$ cat src/rtl/pe_code_decoder.sv
// pe_code_decoder: queues 3-bit encoded indices and replays them as timed one-hot strobes
module pe_code_decoder #(
    parameter int HOLD_CYCLES = 4,
    parameter int GAP_CYCLES  = 1,
    parameter int FIFO_DEPTH  = 2,
    parameter int INVERT_CODE = 1
) (
    input  logic       clk,
    input  logic       reset,
    input  logic       en,
    input  logic [2:0] code_in,
    input  logic       in_valid,
    output logic       in_ready,
    output logic [7:0] dec_out,
    output logic       out_valid,
    output logic       eno
);
    localparam int PW = $clog2(FIFO_DEPTH);
    localparam int CW = PW + 1;
    localparam logic [7:0] HOLD_LOAD = 8'(HOLD_CYCLES - 1);
    localparam logic [7:0] GAP_LOAD = 8'(GAP_CYCLES - 1);
    localparam logic [CW-1:0] FULL_COUNT = CW'(FIFO_DEPTH);

    typedef enum logic [1:0] {IDLE, HOLD, GAP} state_t;

    state_t        state, state_n;
    logic [2:0]    mem [FIFO_DEPTH];
    logic [PW-1:0] wr_ptr, rd_ptr;
    logic [CW-1:0] count;
    logic [7:0]    cnt, cnt_n, dec_n, head_onehot;
    logic [2:0]    idx;
    logic          push, pop, empty;

    assign in_ready    = count != FULL_COUNT;
    assign empty       = count == '0;
    assign push        = in_valid && in_ready;
    assign idx         = (INVERT_CODE != 0) ? ~mem[rd_ptr] : mem[rd_ptr];
    assign head_onehot = 8'b1 << idx;
    assign out_valid   = |dec_out;
    assign eno         = en || (state == IDLE && empty);

    // Code storage; stale entries are harmless because reset clears the pointers
    always_ff @(posedge clk) begin
        if (push) mem[wr_ptr] <= code_in;
    end

    // FIFO pointers and occupancy; pushes are accepted regardless of en
    always_ff @(posedge clk) begin
        if (reset) begin
            wr_ptr <= '0;
            rd_ptr <= '0;
            count  <= '0;
        end else begin
            if (push) wr_ptr <= wr_ptr + 1'b1;
            if (pop) rd_ptr <= rd_ptr + 1'b1;
            count <= count + CW'(push) - CW'(pop);
        end
    end

    // Strobe sequencer: pop in IDLE, hold the line, optional zero gap, en=1 aborts
    always_comb begin
        state_n = state;
        cnt_n   = cnt;
        dec_n   = dec_out;
        pop     = 1'b0;
        case (state)
            IDLE: begin
                if (!en && !empty) begin
                    pop     = 1'b1;
                    dec_n   = head_onehot;
                    cnt_n   = HOLD_LOAD;
                    state_n = HOLD;
                end else begin
                    dec_n = '0;
                end
            end
            HOLD: begin
                if (en) begin
                    state_n = IDLE;
                    cnt_n   = '0;
                    dec_n   = '0;
                end else if (cnt != 8'd0) begin
                    cnt_n = cnt - 8'd1;
                end else if (GAP_CYCLES > 0) begin
                    dec_n   = '0;
                    cnt_n   = GAP_LOAD;
                    state_n = GAP;
                end else if (!empty) begin
                    pop   = 1'b1;
                    dec_n = head_onehot;
                    cnt_n = HOLD_LOAD;
                end else begin
                    dec_n   = '0;
                    state_n = IDLE;
                end
            end
            GAP: begin
                dec_n = '0;
                if (en) begin
                    state_n = IDLE;
                    cnt_n   = '0;
                end else if (cnt != 8'd0) begin
                    cnt_n = cnt - 8'd1;
                end else begin
                    state_n = IDLE;
                end
            end
            default: begin
                state_n = IDLE;
                cnt_n   = '0;
                dec_n   = '0;
            end
        endcase
    end

    // Sequencer state, counter and registered strobe
    always_ff @(posedge clk) begin
        if (reset) begin
            state   <= IDLE;
            cnt     <= '0;
            dec_out <= '0;
        end else begin
            state   <= state_n;
            cnt     <= cnt_n;
            dec_out <= dec_n;
        end
    end
endmodule

$ cat config.mk
export PLATFORM = ihp-sg13g2
export DESIGN_NAME = pe_code_decoder
export DESIGN_NICKNAME = d
export VERILOG_FILES = /design/src/rtl/pe_code_decoder.sv
export SDC_FILE = /design/constraint.sdc
export NUM_CORES = 1
export LEC_CHECK = 0
export ABC_AREA = 1
export BUFFER_PORTS_ARGS = -buffer_cell sg13g2_buf_2
export CORE_UTILIZATION = 50
export CTS_CLUSTER_SIZE = 5
export DETAILED_ROUTE_END_ITERATION = 8
export PLACE_DENSITY_LB_ADDON = 0.1
export SLEW_MARGIN = 20
export SYNTH_ARGS = -nofsm -noshare
export SYNTH_HDL_FRONTEND = slang
export SYNTH_SLANG_ARGS = --single-unit
$ cat constraint.sdc
create_clock -name clk -period 2.5 [get_ports clk]
set_input_delay 0.25 -clock clk [delete_from_list [all_inputs] [get_ports clk]]
set_output_delay 0.25 -clock clk [all_outputs]
set_load 0.005 [all_outputs]
## Word-level counts from Yosys, hierarchy flattened

Memory sizes are Yosys's and may differ from the RTL's. A register that Yosys moved wholly into a read port is not among the register bits.
Cells that the tools add are included.

| operators by class | value |
|---|---|
| $add $sub $neg | 5 |
| equal/unequal tests | 7 |
| shift operators | 1 |
| muxes and demuxes | 22 |
| bitwise operators | 1 |
| reductions and logical operators | 12 |

Operators by type and width:

| kind | count |
|---|---|
| $mux 8 | 8 |
| $pmux 8 s3 | 1 |
| $pmux 8 s2 | 1 |
| $mux 2 | 5 |
| $ne 3x3->1 const B | 3 |
| $reduce_bool 8->1 | 1 |
| $reduce_or 8->1 | 1 |
| $shl 1x3->8 const A | 1 |
| $sub 8x1->8 const B | 1 |
| $mux 1 | 6 |
| $pmux 2 s3 | 1 |
| $logic_not 2->1 | 2 |
| $logic_and 1x1->1 | 3 |
| $not 3->3 | 1 |
| $reduce_and 3->1 | 1 |
| $add 1x1->1 const B | 2 |
| $add 2x1->2 | 1 |
| $eq 2x1->1 const B | 1 |
| $eq 2x2->1 const B | 1 |
| $logic_not 1->1 | 2 |
| $ne 2x1->1 const B | 1 |
| $ne 2x2->1 const B | 1 |
| $reduce_and 2->1 | 1 |
| $sub 2x1->2 | 1 |
| $logic_or 1x1->1 | 1 |

| storage, ports and cells | value |
|---|---|
| flip-flop bits (word level) | 22 |
| RAM bits | 6 |
| bits of input ports | 7 |
| output and inout port bits | 11 |
| word-level logic and storage cells | 55 |
| memories | 1 |

Memory list:

| name | words | bits a word | read ports | clocked after Yosys merged registers in | wr ports | RTL line | RTL |
|---|---|---|---|---|---|---|---|
| mem | 2 | 3 | 1 | 1 | 1 | 27 | `logic [2:0] mem [FIFO_DEPTH];` |

## Longest topological paths before layout

Gate-level depths: netlist of the first run.

| depth | value |
|---|---|
| depth in word-level cells | 7 |
| depth in mapped cells | 10 |

## Worst setup path before layout of the first run

OpenSTA, ideal clock, no wires.

| timing | value |
|---|---|
| path kind | register to register |
| start point | reg cnt[0] |
| end point | reg cnt[3] |
| setup time | 0.121 ns |
| arrival time | 1.070 ns |
| data required time | 2.379 ns |
| setup slack | 1.309 ns |
| cell stages (with the launch flop) | 10 |
| path buffers | 0 |
| clock period less this slack | 1.191 ns |
| cell sequence | dfrbpq_1 > nor2_2 > nand4_1 > nor3_2 > nand3_1 > nand2_2 > inv_4 > nor2_2 > nor2_1 > nor2_2 |

| between the ends | value |
|---|---|
| longest elaborated chain between the ends | 4 |
| elaborated cells between the ends (all ways) | 9 |
| those cells by class | add/sub (1); eq/ne (1); mux (5); reduce/logical (2) |

RTL lines:

| what | RTL line | RTL |
|---|---|---|
| from (decl) | 30 | `logic [7:0] cnt, cnt_n, dec_n, head_onehot;` |
| from (signal assigned) | 124 | `cnt <= cnt_n;` |
| $sub 8x1->8 / $reduce_bool 8->1 (equally long branches) | -- |  |
| $mux 8, on equally long branches | 102, 82 |  |
| $mux 8, on equally long branches | 99, 78 |  |
| $pmux 8 s3 | 66 | `case (state)` |

Several ways; a longest one is shown, not always the timed one. The select of a mux whose other input is x is not followed.
A chain may end at the register's enable or synchronous reset.

## Worst setup path after layout of the first run

| timing | value |
|---|---|
| start point | reg cnt[0] |
| end point | reg cnt[0] |

Same word-level chain as after synthesis.

==> results.txt, run 1 <==
----------------------------------------------------
[Clock network]
  Htree depth ... 3
  Clock Pin Slew Worst Setup and Hold Paths ... 0.04 ns
  CTS Hold Buffers Added ... 0
  Count of instances resized after the clock tree is built ... 0
  Buffers from clock root to sink, at most ... 2
  Root cell of the clock tree ... sg13g2_buf_4
  Sinks on the clock net ... 29
  Number of setup buffers added after CTS ... 0
  Clock tree from TritonCTS ... done
  Clock buffer count from CTS ... 9
  Source-to-sink clock delay at the later pin of the worst-skew pair ... 0.22 ns

[Global route]
  First-pass GRT wire length ... 7370 um
  Number of global-route vias before repair ... 1280
  Overall overflow remaining after global route ... 0
  Number of antenna violations at the first check in global routing ... 0
  Largest net degree at the start of global routing ... 9
  Overall fraction of global-route tracks in use ... 5.63%

[STA]
  Final Slew Violations ... 0
  Setup repair after global routing missed its margin ... false
  Number of failing hold endpoints at the final stage ... 0
  Final setup skew ... 0.00511 ns
  Post-route setup TNS ... 0 ns
  Worst relative slew slack ... 89.2%
  WHS ... 0.165 ns
  Minimum clock period ... 1.47 ns
  Transition at the pin with the smallest max-transition slack ... 0.270 ns
  Number of max-fanout violations in the final report ... 0
  Final setup vio count ... 0
  Achievable Freq ... 0.679 GHz
  Share of the clock period used by the worst path ... 59.0%

[Logic synthesis]
  Most frequently used cell type in the post-synthesis netlist ... sg13g2_nand2_1
  Synth Register Bits ... 29
  Post-Synthesis Cell Area ... 2780 um2
  Most frequently used flop master after synthesis ... sg13g2_dfrbpq_1
  Dominant cells by area after synthesis ... sg13g2_dfrbpq_1, sg13g2_nand2_1, sg13g2_a21oi_1
  Post-synthesis cell count ... 192
  Commonest cells in the synthesized netlist ... sg13g2_nand2_1, sg13g2_dfrbpq_1, sg13g2_inv_1, sg13g2_nor2_1, sg13g2_a21oi_1
  Number of unique standard cell types used by synthesis ... 21
  Total number of yosys warnings ... 1
  Largest area contributor in the netlist ... sg13g2_dfrbpq_1
  Post-Syn Area per Cell ... 14.5 um2
  Sequential-to-total area share from yosys stat ... 51.1%
  Share of the synthesized area in the top cell type ... 51.1%

[Worst setup path]
  Nature of the critical path endpoint ... flip-flop
  Largest fanout on the critical path ... 7
  Crit path to ... cnt[0]
  Worst reg-to-reg setup slack ... 1.03 ns
  Logic depth of the worst register-to-register path ... 8
  Slowest cell on crit path ... sg13g2_nand3_1
  Critical Path, Cell by Cell ... nor2_2 -> nand4_1 -> nor3_2 -> nand3_1 -> nand2_2 -> inv_4 -> o21ai_1 -> nor2_1
  Critical path type ... reg -> reg
  Data arrival at the endpoint of the critical path ... 1.57 ns
  Startpoint of the worst-slack reg-to-reg timing path ... cnt[0]
  Worst Setup SP ... cnt[0]
  End of the worst register-to-register path ... cnt[0]
  Type of origin of the critical path ... flip-flop
  Largest stage delay on the critical path ... 0.27 ns
  Data required time at the worst endpoint ... 2.60 ns

[Pwr]
  Clock group share of total power ... 16.2%
  Total power divided by cell area ... 466 nW/um2
  NetSw ... 0.000427 W
  Sequential share of power ... 54.1%
  Switching portion of total power ... 27.9%
  Total power draw ... 0.00153 W
  Largest voltage drop on the vdd net ... 5.75 mV
  Internal Pwr Total ... 0.00111 W
  Fraction of power consumed by combinational cells ... 29.8%
  Leak Pwr ... 140 nW

[Die]
  Standard cell core area ... 5310 um2
  Effective utilization at floorplan ... 52.4%
  Tap cell count ... 0
  IO Pins ... 18
  Chip height ... 110 um
  Placement row count ... 19
  Die area ... 12000 um2
  Die width ... 110 um

[Detailed routing]
  DR pass1 iterations ... 4
  Number of vias per cell after detailed routing ... 5.08
  1st-iter DRT viols ... 139
  Vias ... 1270
  Routed wire per std cell ... 17.1 um
  Total detailed-routing wirelength ... 4290 um
  Count of nets left with antenna violations after detail routing ... 0
  Count of unresolved DRC violations after routing ... 0

[Place]
  Number of port buffers ... 17
  DPL Wire Length ... 3460 um
  Last weighted congestion value of the routability-driven placer ... 0.483

[Layout]
  Post-layout nets ... 256
  Number of diodes ... 0
  Fraction of final layout cells with drive strength greater than 1 ... 16.0%
  Utilization of the core after routing ... 62.0%
  Relative area change from synthesis to final layout ... 18.4%
  Fillcell total ... 294

[Outcome]
  Status ... finished, final reports clean

[Worst hold path]
  Path category of the worst min-delay check ... in -> reg
  Hold depth ... 2

[Job]
  # Max-Cap Violations ... 0

----------------------------------------------------
-- power by group through the flow --
stage / sequential [W] / combinational (W) / clock, W
2_1_floorplan: 0.000825 / 0.000357 / 0
3_3_place_gp: 0.000833 / 0.000440 / 0
3_5_place_dp: 0.000836 / 0.000457 / 0
4_1_cts: 0.000829 / 0.000458 / 0.000256
5_1_grt: 0.000836 / 0.000520 / 0.000280
6_report: 0.000828 / 0.000456 / 0.000248
-- cells by family after synthesis --
group,share of synthesized area [%]
other,0.261
buffers and inverters,5.42
DFF,51.1
xor gates and xnor gates,3.13
AOI/OAI and AO/OA,9.14
and+or+nand+nor,30.9
-- layout make-up --
class | count | area (um2) | area share [%]
flip-flops and latches | 29 | 1420 | 43.2
clock buffers | 9 | 131 | 3.97
tie cells | 29 | 210 | 6.39
multi-input cells | 136 | 1200 | 36.5
clock inverters | 3 | 16.3 | 0.496
inverters | 24 | 136 | 4.13
repair buffers | 20 | 176 | 5.35
-- worst min path at each step --
| stage | start | end |
|---|---|---|
| global placement | mem[0][1] | mem[0][1] |
| floorplan | mem[0][1] | mem[0][1] |
| finish | reset | dec_out[3] |
| global route | reset | dec_out[3] |
| CTS | reset | dec_out[3] |
| detailed placement | mem[0][1] | mem[0][1] |
-- flip-flops by register name (all words and copies together) (netlist names), named ones only --
signal and count:
mem 6, cnt 8, state 2, dec_out 8, wr_ptr 1, rd_ptr 1
count 2
-- worst max-delay path: cells and delay by family, from the launching register on --
kind,cells,cell delay (ns)
simple gates,6,0.97
compound gates,1,0.10
buf+inv,1,0.07
flops,1,0.22
-- metrics by stage --
step / worst slack, ns / area (um2) / cells
floorplan: 1.31 / 2980 / 220
global placement: 1.15 / 3140 / 238
detailed placement: 1.05 / 3140 / 238
CTS: 1.04 / 3290 / 250
global route: 0.876 / 3290 / 250
finish: 1.03 / 3290 / 250
-- placed cells by master (no fill, tap or decap), drive strengths merged --
| cell | instances |
|---|---|
| nand3 | 10 |
| a21oi | 20 |
| nand2 | 37 |
| and2 | 1 |
| nor3 | 7 |
| nor2b | 8 |
| nand4 | 1 |
| nand2b | 6 |
| nor4 | 2 |
| xnor2 | 6 |
| tiehi | 29 |
| buf | 29 |
| o21ai | 8 |
| nor2 | 30 |
| inv | 27 |
| dfrbpq | 29 |
-- metal layers --
layer | vias to the layer above | wire (um) | global-route usage [%]
Metal1 | 723 | - | -
Metal2 | 534 | 2660 | 16.4
Metal3 | 13 | 1550 | 7.37
Metal4 | 0 | 74 | 0
Metal5 | - | 0 | 0
No activity file was read; power rests on OpenSTA's default activity.
==> run 2, diff against run 1 <==
- clock period: 2.5 -> 1.4 ns (I/O delays scaled with it)
==> results.txt, run 2 (synthesis gave the netlist of run 1 again) <==
----------------------------------------------------
[STA]
  Transition at the pin with the smallest max-transition slack ... 0.262 ns (-0.00812 ns)
  Final worst slack ... 0.144 ns (-0.883 ns)
  Number of max-fanout violations in the final report ... 0 (unchanged)
  Share of the clock period used by the worst path ... 89.7% (+31 points)
  Final setup skew ... 0.00272 ns (-0.00238 ns)
  Final setup vio count ... 0 (unchanged)
  Setup repair after global routing missed its margin ... false
  Post-route setup TNS ... 0 ns (unchanged)
  Minimum clock period ... 1.26 ns (-0.217 ns)
  Achievable Freq ... 0.796 GHz (+17%)
  Number of failing hold endpoints at the final stage ... 0 (unchanged)
  Worst relative slew slack ... 89.5% (+0.32 points)
  Final Slew Violations ... 0 (unchanged)

[Detailed routing]
  Total detailed-routing wirelength ... 4420 um (+3.0%)
  1st-iter DRT viols ... 65 (-53%)
  Count of nets left with antenna violations after detail routing ... 0 (unchanged)
  Routed wire per std cell ... 17.4 um (+1.4%)
  WL Metal3 ... 1640 um (+5.8%)
  Wire length on Metal2 ... 2690 um (+1.2%)
  Count of unresolved DRC violations after routing ... 0 (unchanged)
  Metal4 routed wirelength ... 81 um (+9.5%)
  Number of vias per cell after detailed routing ... 5.05 (-0.57%)
  Vias ... 1283 (+1.0%)
  DR pass1 iterations ... 4 (unchanged)

[Worst setup path]
  Critical path type ... reg -> reg
  Data arrival at the endpoint of the critical path ... 1.36 ns (-0.21 ns)
  Nature of the critical path endpoint ... flip-flop
  Type of origin of the critical path ... flip-flop
  Data required time at the worst endpoint ... 1.50 ns (-1.10 ns)
  Largest fanout on the critical path ... 4 (-3)

[Layout]
  Fillcell total ... 300 (+2.0%)
  Post-layout nets ... 260 (+1.6%)
  Relative area change from synthesis to final layout ... 20.0%
  Utilization of the core after routing ... 62.8% (+0.82 points)
  Commonest cells after routing, fill and taps aside ... sg13g2_nand2_1, sg13g2_tiehi, sg13g2_dfrbpq_1
  Registers with the most flip-flops ... cnt x8, dec_out x8, mem x6
  Post-Layout Inst Area ... 3330 um2 (+1.3%)
  Post-layout instance count excluding filler cells ... 254 (+1.6%)
  Fraction of final layout cells with drive strength greater than 1 ... 17.3% (+1.3 points)
  Number of diodes ... 0 (unchanged)
  Reg area ... 1420 um2 (+0.13%)
  Most frequent standard cell in the layout excluding fill and tap cells ... sg13g2_nand2_1
  Area of combinational cells with multiple inputs ... 1210 um2 (+0.91%)

[Die]
  IO Pins ... 18 (unchanged)
  Standard cell core area ... 5310 um2 (unchanged)
  Effective utilization at floorplan ... 52.4% (unchanged)
  Tap cell count ... 0 (unchanged)
  Chip height ... 110 um (unchanged)
  Die area ... 12000 um2 (unchanged)
  Placement row count ... 19 (unchanged)
  Die width ... 110 um (unchanged)

[Clock network]
  Root cell of the clock tree ... sg13g2_buf_4
  Buffers from clock root to sink, at most ... 2 (unchanged)
  Source-to-sink clock delay at the later pin of the worst-skew pair ... 0.21 ns (about the same)
  Clock tree from TritonCTS ... done
  Clock buffer count from CTS ... 9 (unchanged)
  Clock Pin Slew Worst Setup and Hold Paths ... 0.04 ns (about the same)
  Sinks on the clock net ... 29 (unchanged)
  Htree depth ... 3 (unchanged)

[Global route]
  Number of global-route vias before repair ... 1277 (-0.23%)
  GR peak layer ... Metal2
  Largest net degree at the start of global routing ... 9 (unchanged)
  Overall fraction of global-route tracks in use ... 5.61% (-0.026 points)
  Global routing usage on Metal4 ... 0% (unchanged)
  First-pass GRT wire length ... 7360 um (-0.19%)
  Metal3 Use GR ... 7.84% (+0.48 points)
  Number of antenna violations at the first check in global routing ... 0 (unchanged)
  Overall overflow remaining after global route ... 0 (unchanged)
  Global-route track usage on Metal2 ... 15.7% (-0.76 points)

[Place]
  Last weighted congestion value of the routability-driven placer ... 0.483 (about the same)
  Post-place setup slack ... 0.111 ns (-0.935 ns)
  Post-detailed-placement cell area ... 3170 um2 (+0.69%)
  Number of port buffers ... 17 (unchanged)
  Instance count after placement with tap cells included ... 241 (+1.3%)
  DPL Wire Length ... 3520 um (+1.7%)

[Job]
  # Max-Cap Violations ... 0 (unchanged)

[Pwr]
  Leak Pwr ... 134 nW (-4.0%)
  Largest voltage drop on the vdd net ... 13.9 mV (+140%)
  Total power divided by cell area ... 828 nW/um2 (+78%)

[Outcome]
  Status ... finished, final reports clean

[Worst hold path]
  Path category of the worst min-delay check ... in -> reg

----------------------------------------------------
run 2: path summary, 6_finish.rpt:
check        slack, ns    endpoint  cells past startpoint       from
max               0.14      cnt[3]                      9     cnt[1]
min               0.06  dec_out[3]                      2      reset
min reg2reg       0.29   mem[0][1]                      2  mem[0][1]
max reg2reg       0.14      cnt[3]                      9     cnt[1]
run 2: stage by stage:
step / hold slack [ns] / total power, W
floorplan: 0.254 / 0.00211
global placement: 0.279 / 0.00230
detailed placement: 0.281 / 0.00233
CTS: 0.0584 / 0.00277
global route: 0.0504 / 0.00295
finish: 0.0649 / 0.00276
run 2: area by class of cell:
| type | count | area share, % |
|---|---|---|
| repair buffers | 24 | 6.20 |
| multi-input cells | 136 | 36.3 |
| inverters | 24 | 4.08 |
| clock inverters | 3 | 0.490 |
| clock buffers | 9 | 3.92 |
| tie cells | 29 | 6.31 |
| flip-flops and latches | 29 | 42.7 |
run 2: layer usage:
metal / part of all wire (%) / up-vias
Metal5: 0 / -
Metal4: 1.8 / 0
Metal3: 37 / 17
Metal2: 61 / 541
Metal1: - / 725
run 2: critical path, cell delays in order (launching register included):
cell and delay (ns):
sg13g2_dfrbpq_1 0.20, sg13g2_nor2_2 0.11, sg13g2_nand4_1 0.17, sg13g2_nor3_2 0.17, sg13g2_nand3_1 0.17, sg13g2_buf_2 0.13, sg13g2_nand3_1 0.04, sg13g2_nor2b_1 0.04
sg13g2_nor2_1 0.07, sg13g2_nor2_2 0.03
run 2: timing repair:
action	4_1_cts	5_1_grt
hold buffers	0	0
endpoints found under the setup margin	0	2
setup buffers	0	1
gates resized for setup	0	4
hold endpoints to repair	0	0
run 2: report_power, final:
group,total (W),switching (W),internal (W)
registers,0.00148,0.0000808,0.00140
logic,0.000846,0.000493,0.000353
clock network,0.000429,0.000188,0.000240
total,0.00276,0.000762,0.00200
==> run 3, diff against run 2 <==
- ABC_AREA: 1 -> not set
==> results.txt, run 3 <==
----------------------------------------------------
[Clock network]
  Clock buffer count from CTS ... 9 (unchanged)
  Count of instances resized after the clock tree is built ... 0 (unchanged)
  Htree depth ... 3 (unchanged)
  Buffers from clock root to sink, at most ... 2 (unchanged)
  Source-to-sink clock delay at the later pin of the worst-skew pair ... 0.21 ns (about the same)
  Root cell of the clock tree ... sg13g2_buf_4
  Clock Pin Slew Worst Setup and Hold Paths ... 0.04 ns (about the same)
  Clock tree from TritonCTS ... done
  CTS Hold Buffers Added ... 0 (unchanged)
  Sinks on the clock net ... 29 (unchanged)
  Number of setup buffers added after CTS ... 0 (unchanged)

[Logic synthesis]
  Most frequently used cell type in the post-synthesis netlist ... sg13g2_dfrbpq_1
  Commonest cells in the synthesized netlist ... sg13g2_dfrbpq_1, sg13g2_nor2_1, sg13g2_o21ai_1, sg13g2_a22oi_1
  Post-Synthesis Cell Area ... 2780 um2 (-0.13%)
  Sequential-to-total area share from yosys stat ... 51.2% (+0.074 points)
  Synth Register Bits ... 29 (unchanged)
  Total number of yosys warnings ... 1 (unchanged)
  Share of the synthesized area in the top cell type ... 51.2% (+0.074 points)
  Number of unique standard cell types used by synthesis ... 30 (+43%)
  Dominant cells by area after synthesis ... sg13g2_dfrbpq_1, sg13g2_nor2_1, sg13g2_mux2_1
  Largest area contributor in the netlist ... sg13g2_dfrbpq_1
  Most frequently used flop master after synthesis ... sg13g2_dfrbpq_1
  Post-synthesis cell count ... 163 (-15%)
  Post-Syn Area per Cell ... 17.0 um2 (+18%)

[Layout]
  Relative area change from synthesis to final layout ... 17.8%
  Fraction of final layout cells with drive strength greater than 1 ... 13.5% (-3.8 points)
  Commonest cells after routing, fill and taps aside ... sg13g2_dfrbpq_1, sg13g2_tiehi, sg13g2_nor2_1
  Registers with the most flip-flops ... cnt x8, dec_out x8, mem x6
  Number of diodes ... 0 (unchanged)
  Post-layout nets ... 228 (-12%)
  Post-layout instance count excluding filler cells ... 222 (-13%)
  Fillcell total ... 295 (-1.7%)

[STA]
  Final setup vio count ... 0 (unchanged)
  Final setup skew ... 0.00347 ns (+0.000747 ns)
  Number of max-fanout violations in the final report ... 0 (unchanged)
  Minimum clock period ... 1.19 ns (-0.0678 ns)
  Post-route setup TNS ... 0 ns (unchanged)
  Share of the clock period used by the worst path ... 84.9% (-4.8 points)
  Number of failing hold endpoints at the final stage ... 0 (unchanged)
  Final Slew Violations ... 0 (unchanged)
  Worst relative slew slack ... 88.1% (-1.5 points)
  Setup repair after global routing missed its margin ... false
  Achievable Freq ... 0.841 GHz (+5.7%)
  Transition at the pin with the smallest max-transition slack ... 0.300 ns (+0.0371 ns)

[Worst setup path]
  Type of origin of the critical path ... flip-flop
  Worst reg-to-reg setup slack ... 0.21 ns (+0.07 ns)
  Largest fanout on the critical path ... 6 (+2)
  Crit path to ... cnt[4]
  Data arrival at the endpoint of the critical path ... 1.28 ns (-0.08 ns)
  Data required time at the worst endpoint ... 1.50 ns (about the same)
  Worst Setup SP ... cnt[4]
  Critical path type ... reg -> reg
  Logic depth of the worst register-to-register path ... 5 (-4)
  End of the worst register-to-register path ... cnt[4]
  Startpoint of the worst-slack reg-to-reg timing path ... cnt[4]
  Nature of the critical path endpoint ... flip-flop

[Job]
  # Max-Cap Violations ... 0 (unchanged)

[Global route]
  Overall fraction of global-route tracks in use ... 5.62% (+0.013 points)
  First-pass GRT wire length ... 7520 um (+2.3%)
  Largest net degree at the start of global routing ... 9 (unchanged)
  Number of global-route vias before repair ... 1296 (+1.5%)
  Overall overflow remaining after global route ... 0 (unchanged)
  Number of antenna violations at the first check in global routing ... 0 (unchanged)

[Place]
  DPL Wire Length ... 3430 um (-2.6%)
  Instance count after placement with tap cells included ... 210 (-13%)
  Last weighted congestion value of the routability-driven placer ... 0.461 (-4.7%)
  Number of port buffers ... 17 (unchanged)

[Pwr]
  Total power draw ... 0.00269 W (-2.7%)
  Leak Pwr ... 139 nW (+3.8%)
  Largest voltage drop on the vdd net ... 5.59 mV (-60%)
  Total power divided by cell area ... 821 nW/um2 (-0.76%)

[Detailed routing]
  DR pass1 iterations ... 4 (unchanged)
  Metal4 routed wirelength ... 122 um (+51%)
  Vias ... 1260 (-1.8%)
  Count of nets left with antenna violations after detail routing ... 0 (unchanged)
  Number of vias per cell after detailed routing ... 5.68 (+12%)
  1st-iter DRT viols ... 61 (-6.2%)
  Wire length on Metal2 ... 2650 um (-1.6%)
  Total detailed-routing wirelength ... 4430 um (+0.43%)
  Count of unresolved DRC violations after routing ... 0 (unchanged)
  Routed wire per std cell ... 20.0 um (+15%)
  WL Metal3 ... 1660 um (+1.3%)

[Outcome]
  Status ... finished, final reports clean

[Die]
  Die area ... 12000 um2 (about the same)
  Tap cell count ... 0 (unchanged)
  Placement row count ... 19 (unchanged)
  Effective utilization at floorplan ... 52.3% (-0.068 points)
  Standard cell core area ... 5310 um2 (unchanged)
  IO Pins ... 18 (unchanged)
  Die width ... 110 um (about the same)
  Chip height ... 110 um (about the same)

[Worst hold path]
  Path category of the worst min-delay check ... in -> reg

----------------------------------------------------
[run 3: cell count changes after synthesis, moves of 4 or more]
| cell | change |
|---|---|
| sg13g2_o21ai_1 | +5 |
| sg13g2_nor2_2 | -6 |
| sg13g2_nor2b_1 | -5 |
| sg13g2_nand2_1 | -24 |
| sg13g2_a21o_1 | +7 |
| sg13g2_a22oi_1 | +10 |
| sg13g2_xnor2_1 | -4 |
| sg13g2_inv_1 | -14 |
| sg13g2_nand2_2 | -4 |
| sg13g2_a21oi_1 | -13 |
| sg13g2_mux2_1 | +9 |
| sg13g2_nand3_1 | -4 |
[run 3: area by class of cell]
class / count / area, um2 / share of cell area [%]
inverters: 9 / 49.0 / 1.50
clock buffers: 9 / 131 / 4.00
multi-input cells: 120 / 1240 / 38.1
clock inverters: 3 / 16.3 / 0.499
flip-flops and latches: 29 / 1420 / 43.5
repair buffers: 23 / 198 / 6.05
tie cells: 29 / 210 / 6.44
[run 3: cell families (layout without fill, tap and decap cells)]
group | count (synthesis) | in the layout | synth area share [%]
xor+xnor | 4 | 4 | 2.09
mux | 9 | 9 | 5.88
simple gates | 67 | 67 | 21.6
flops | 29 | 29 | 51.2
buf+inv | 13 | 44 | 3.73
compound gates | 40 | 40 | 15.2
other cells | 1 | 29 | 0.261
[run 3: stage by stage]
| step | hold slack (ns) | setup WS [ns] | utilization, % | instance area (um2) |
|---|---|---|---|---|
| floorplan | 0.236 | 0.370 | - | 2980 |
| global placement | 0.308 | 0.308 | 58.8 | 3120 |
| detailed placement | 0.310 | 0.227 | 58.8 | 3120 |
| CTS | 0.0957 | 0.214 | 61.6 | 3270 |
| global route | 0.0903 | 0.113 | 61.6 | 3270 |
| finish | 0.100 | 0.211 | 61.6 | 3270 |
[run 3: how the worst min path moves through the flow]
stage | from | endpoint | slack, ns | depth (start not counted)
floorplan | code_in[1] | mem[0][1] | 0.24 | 2
global placement | count[0] | count[1] | 0.31 | 1
detailed placement | cnt[7] | cnt[7] | 0.31 | 2
CTS | code_in[1] | mem[0][1] | 0.1 | 3
global route | code_in[1] | mem[0][1] | 0.09 | 3
finish | code_in[1] | mem[0][1] | 0.10 | 3
[run 3: worst max-delay path, cell delays in order, from the launching register on]
cell	delay [ns]
sg13g2_dfrbpq_1	0.23
sg13g2_nor4_2	0.25
sg13g2_nand3_1	0.12
sg13g2_o21ai_1	0.24
sg13g2_a21o_1	0.13
sg13g2_a21o_1	0.11
[run 3: report_power, final]
group          internal [W]  switching, W  total, W
sequential          0.00140      0.000133   0.00153
clock              0.000241      0.000193  0.000434
combinational      0.000344      0.000378  0.000722
[run 3: routing by layer]
metal	vias to the layer above	global-route usage [%]	share of wire, %
Metal5	-	0	0
Metal4	0	0	2.8
Metal3	20	7.52	38
Metal2	554	16.2	60
Metal1	686	-	-
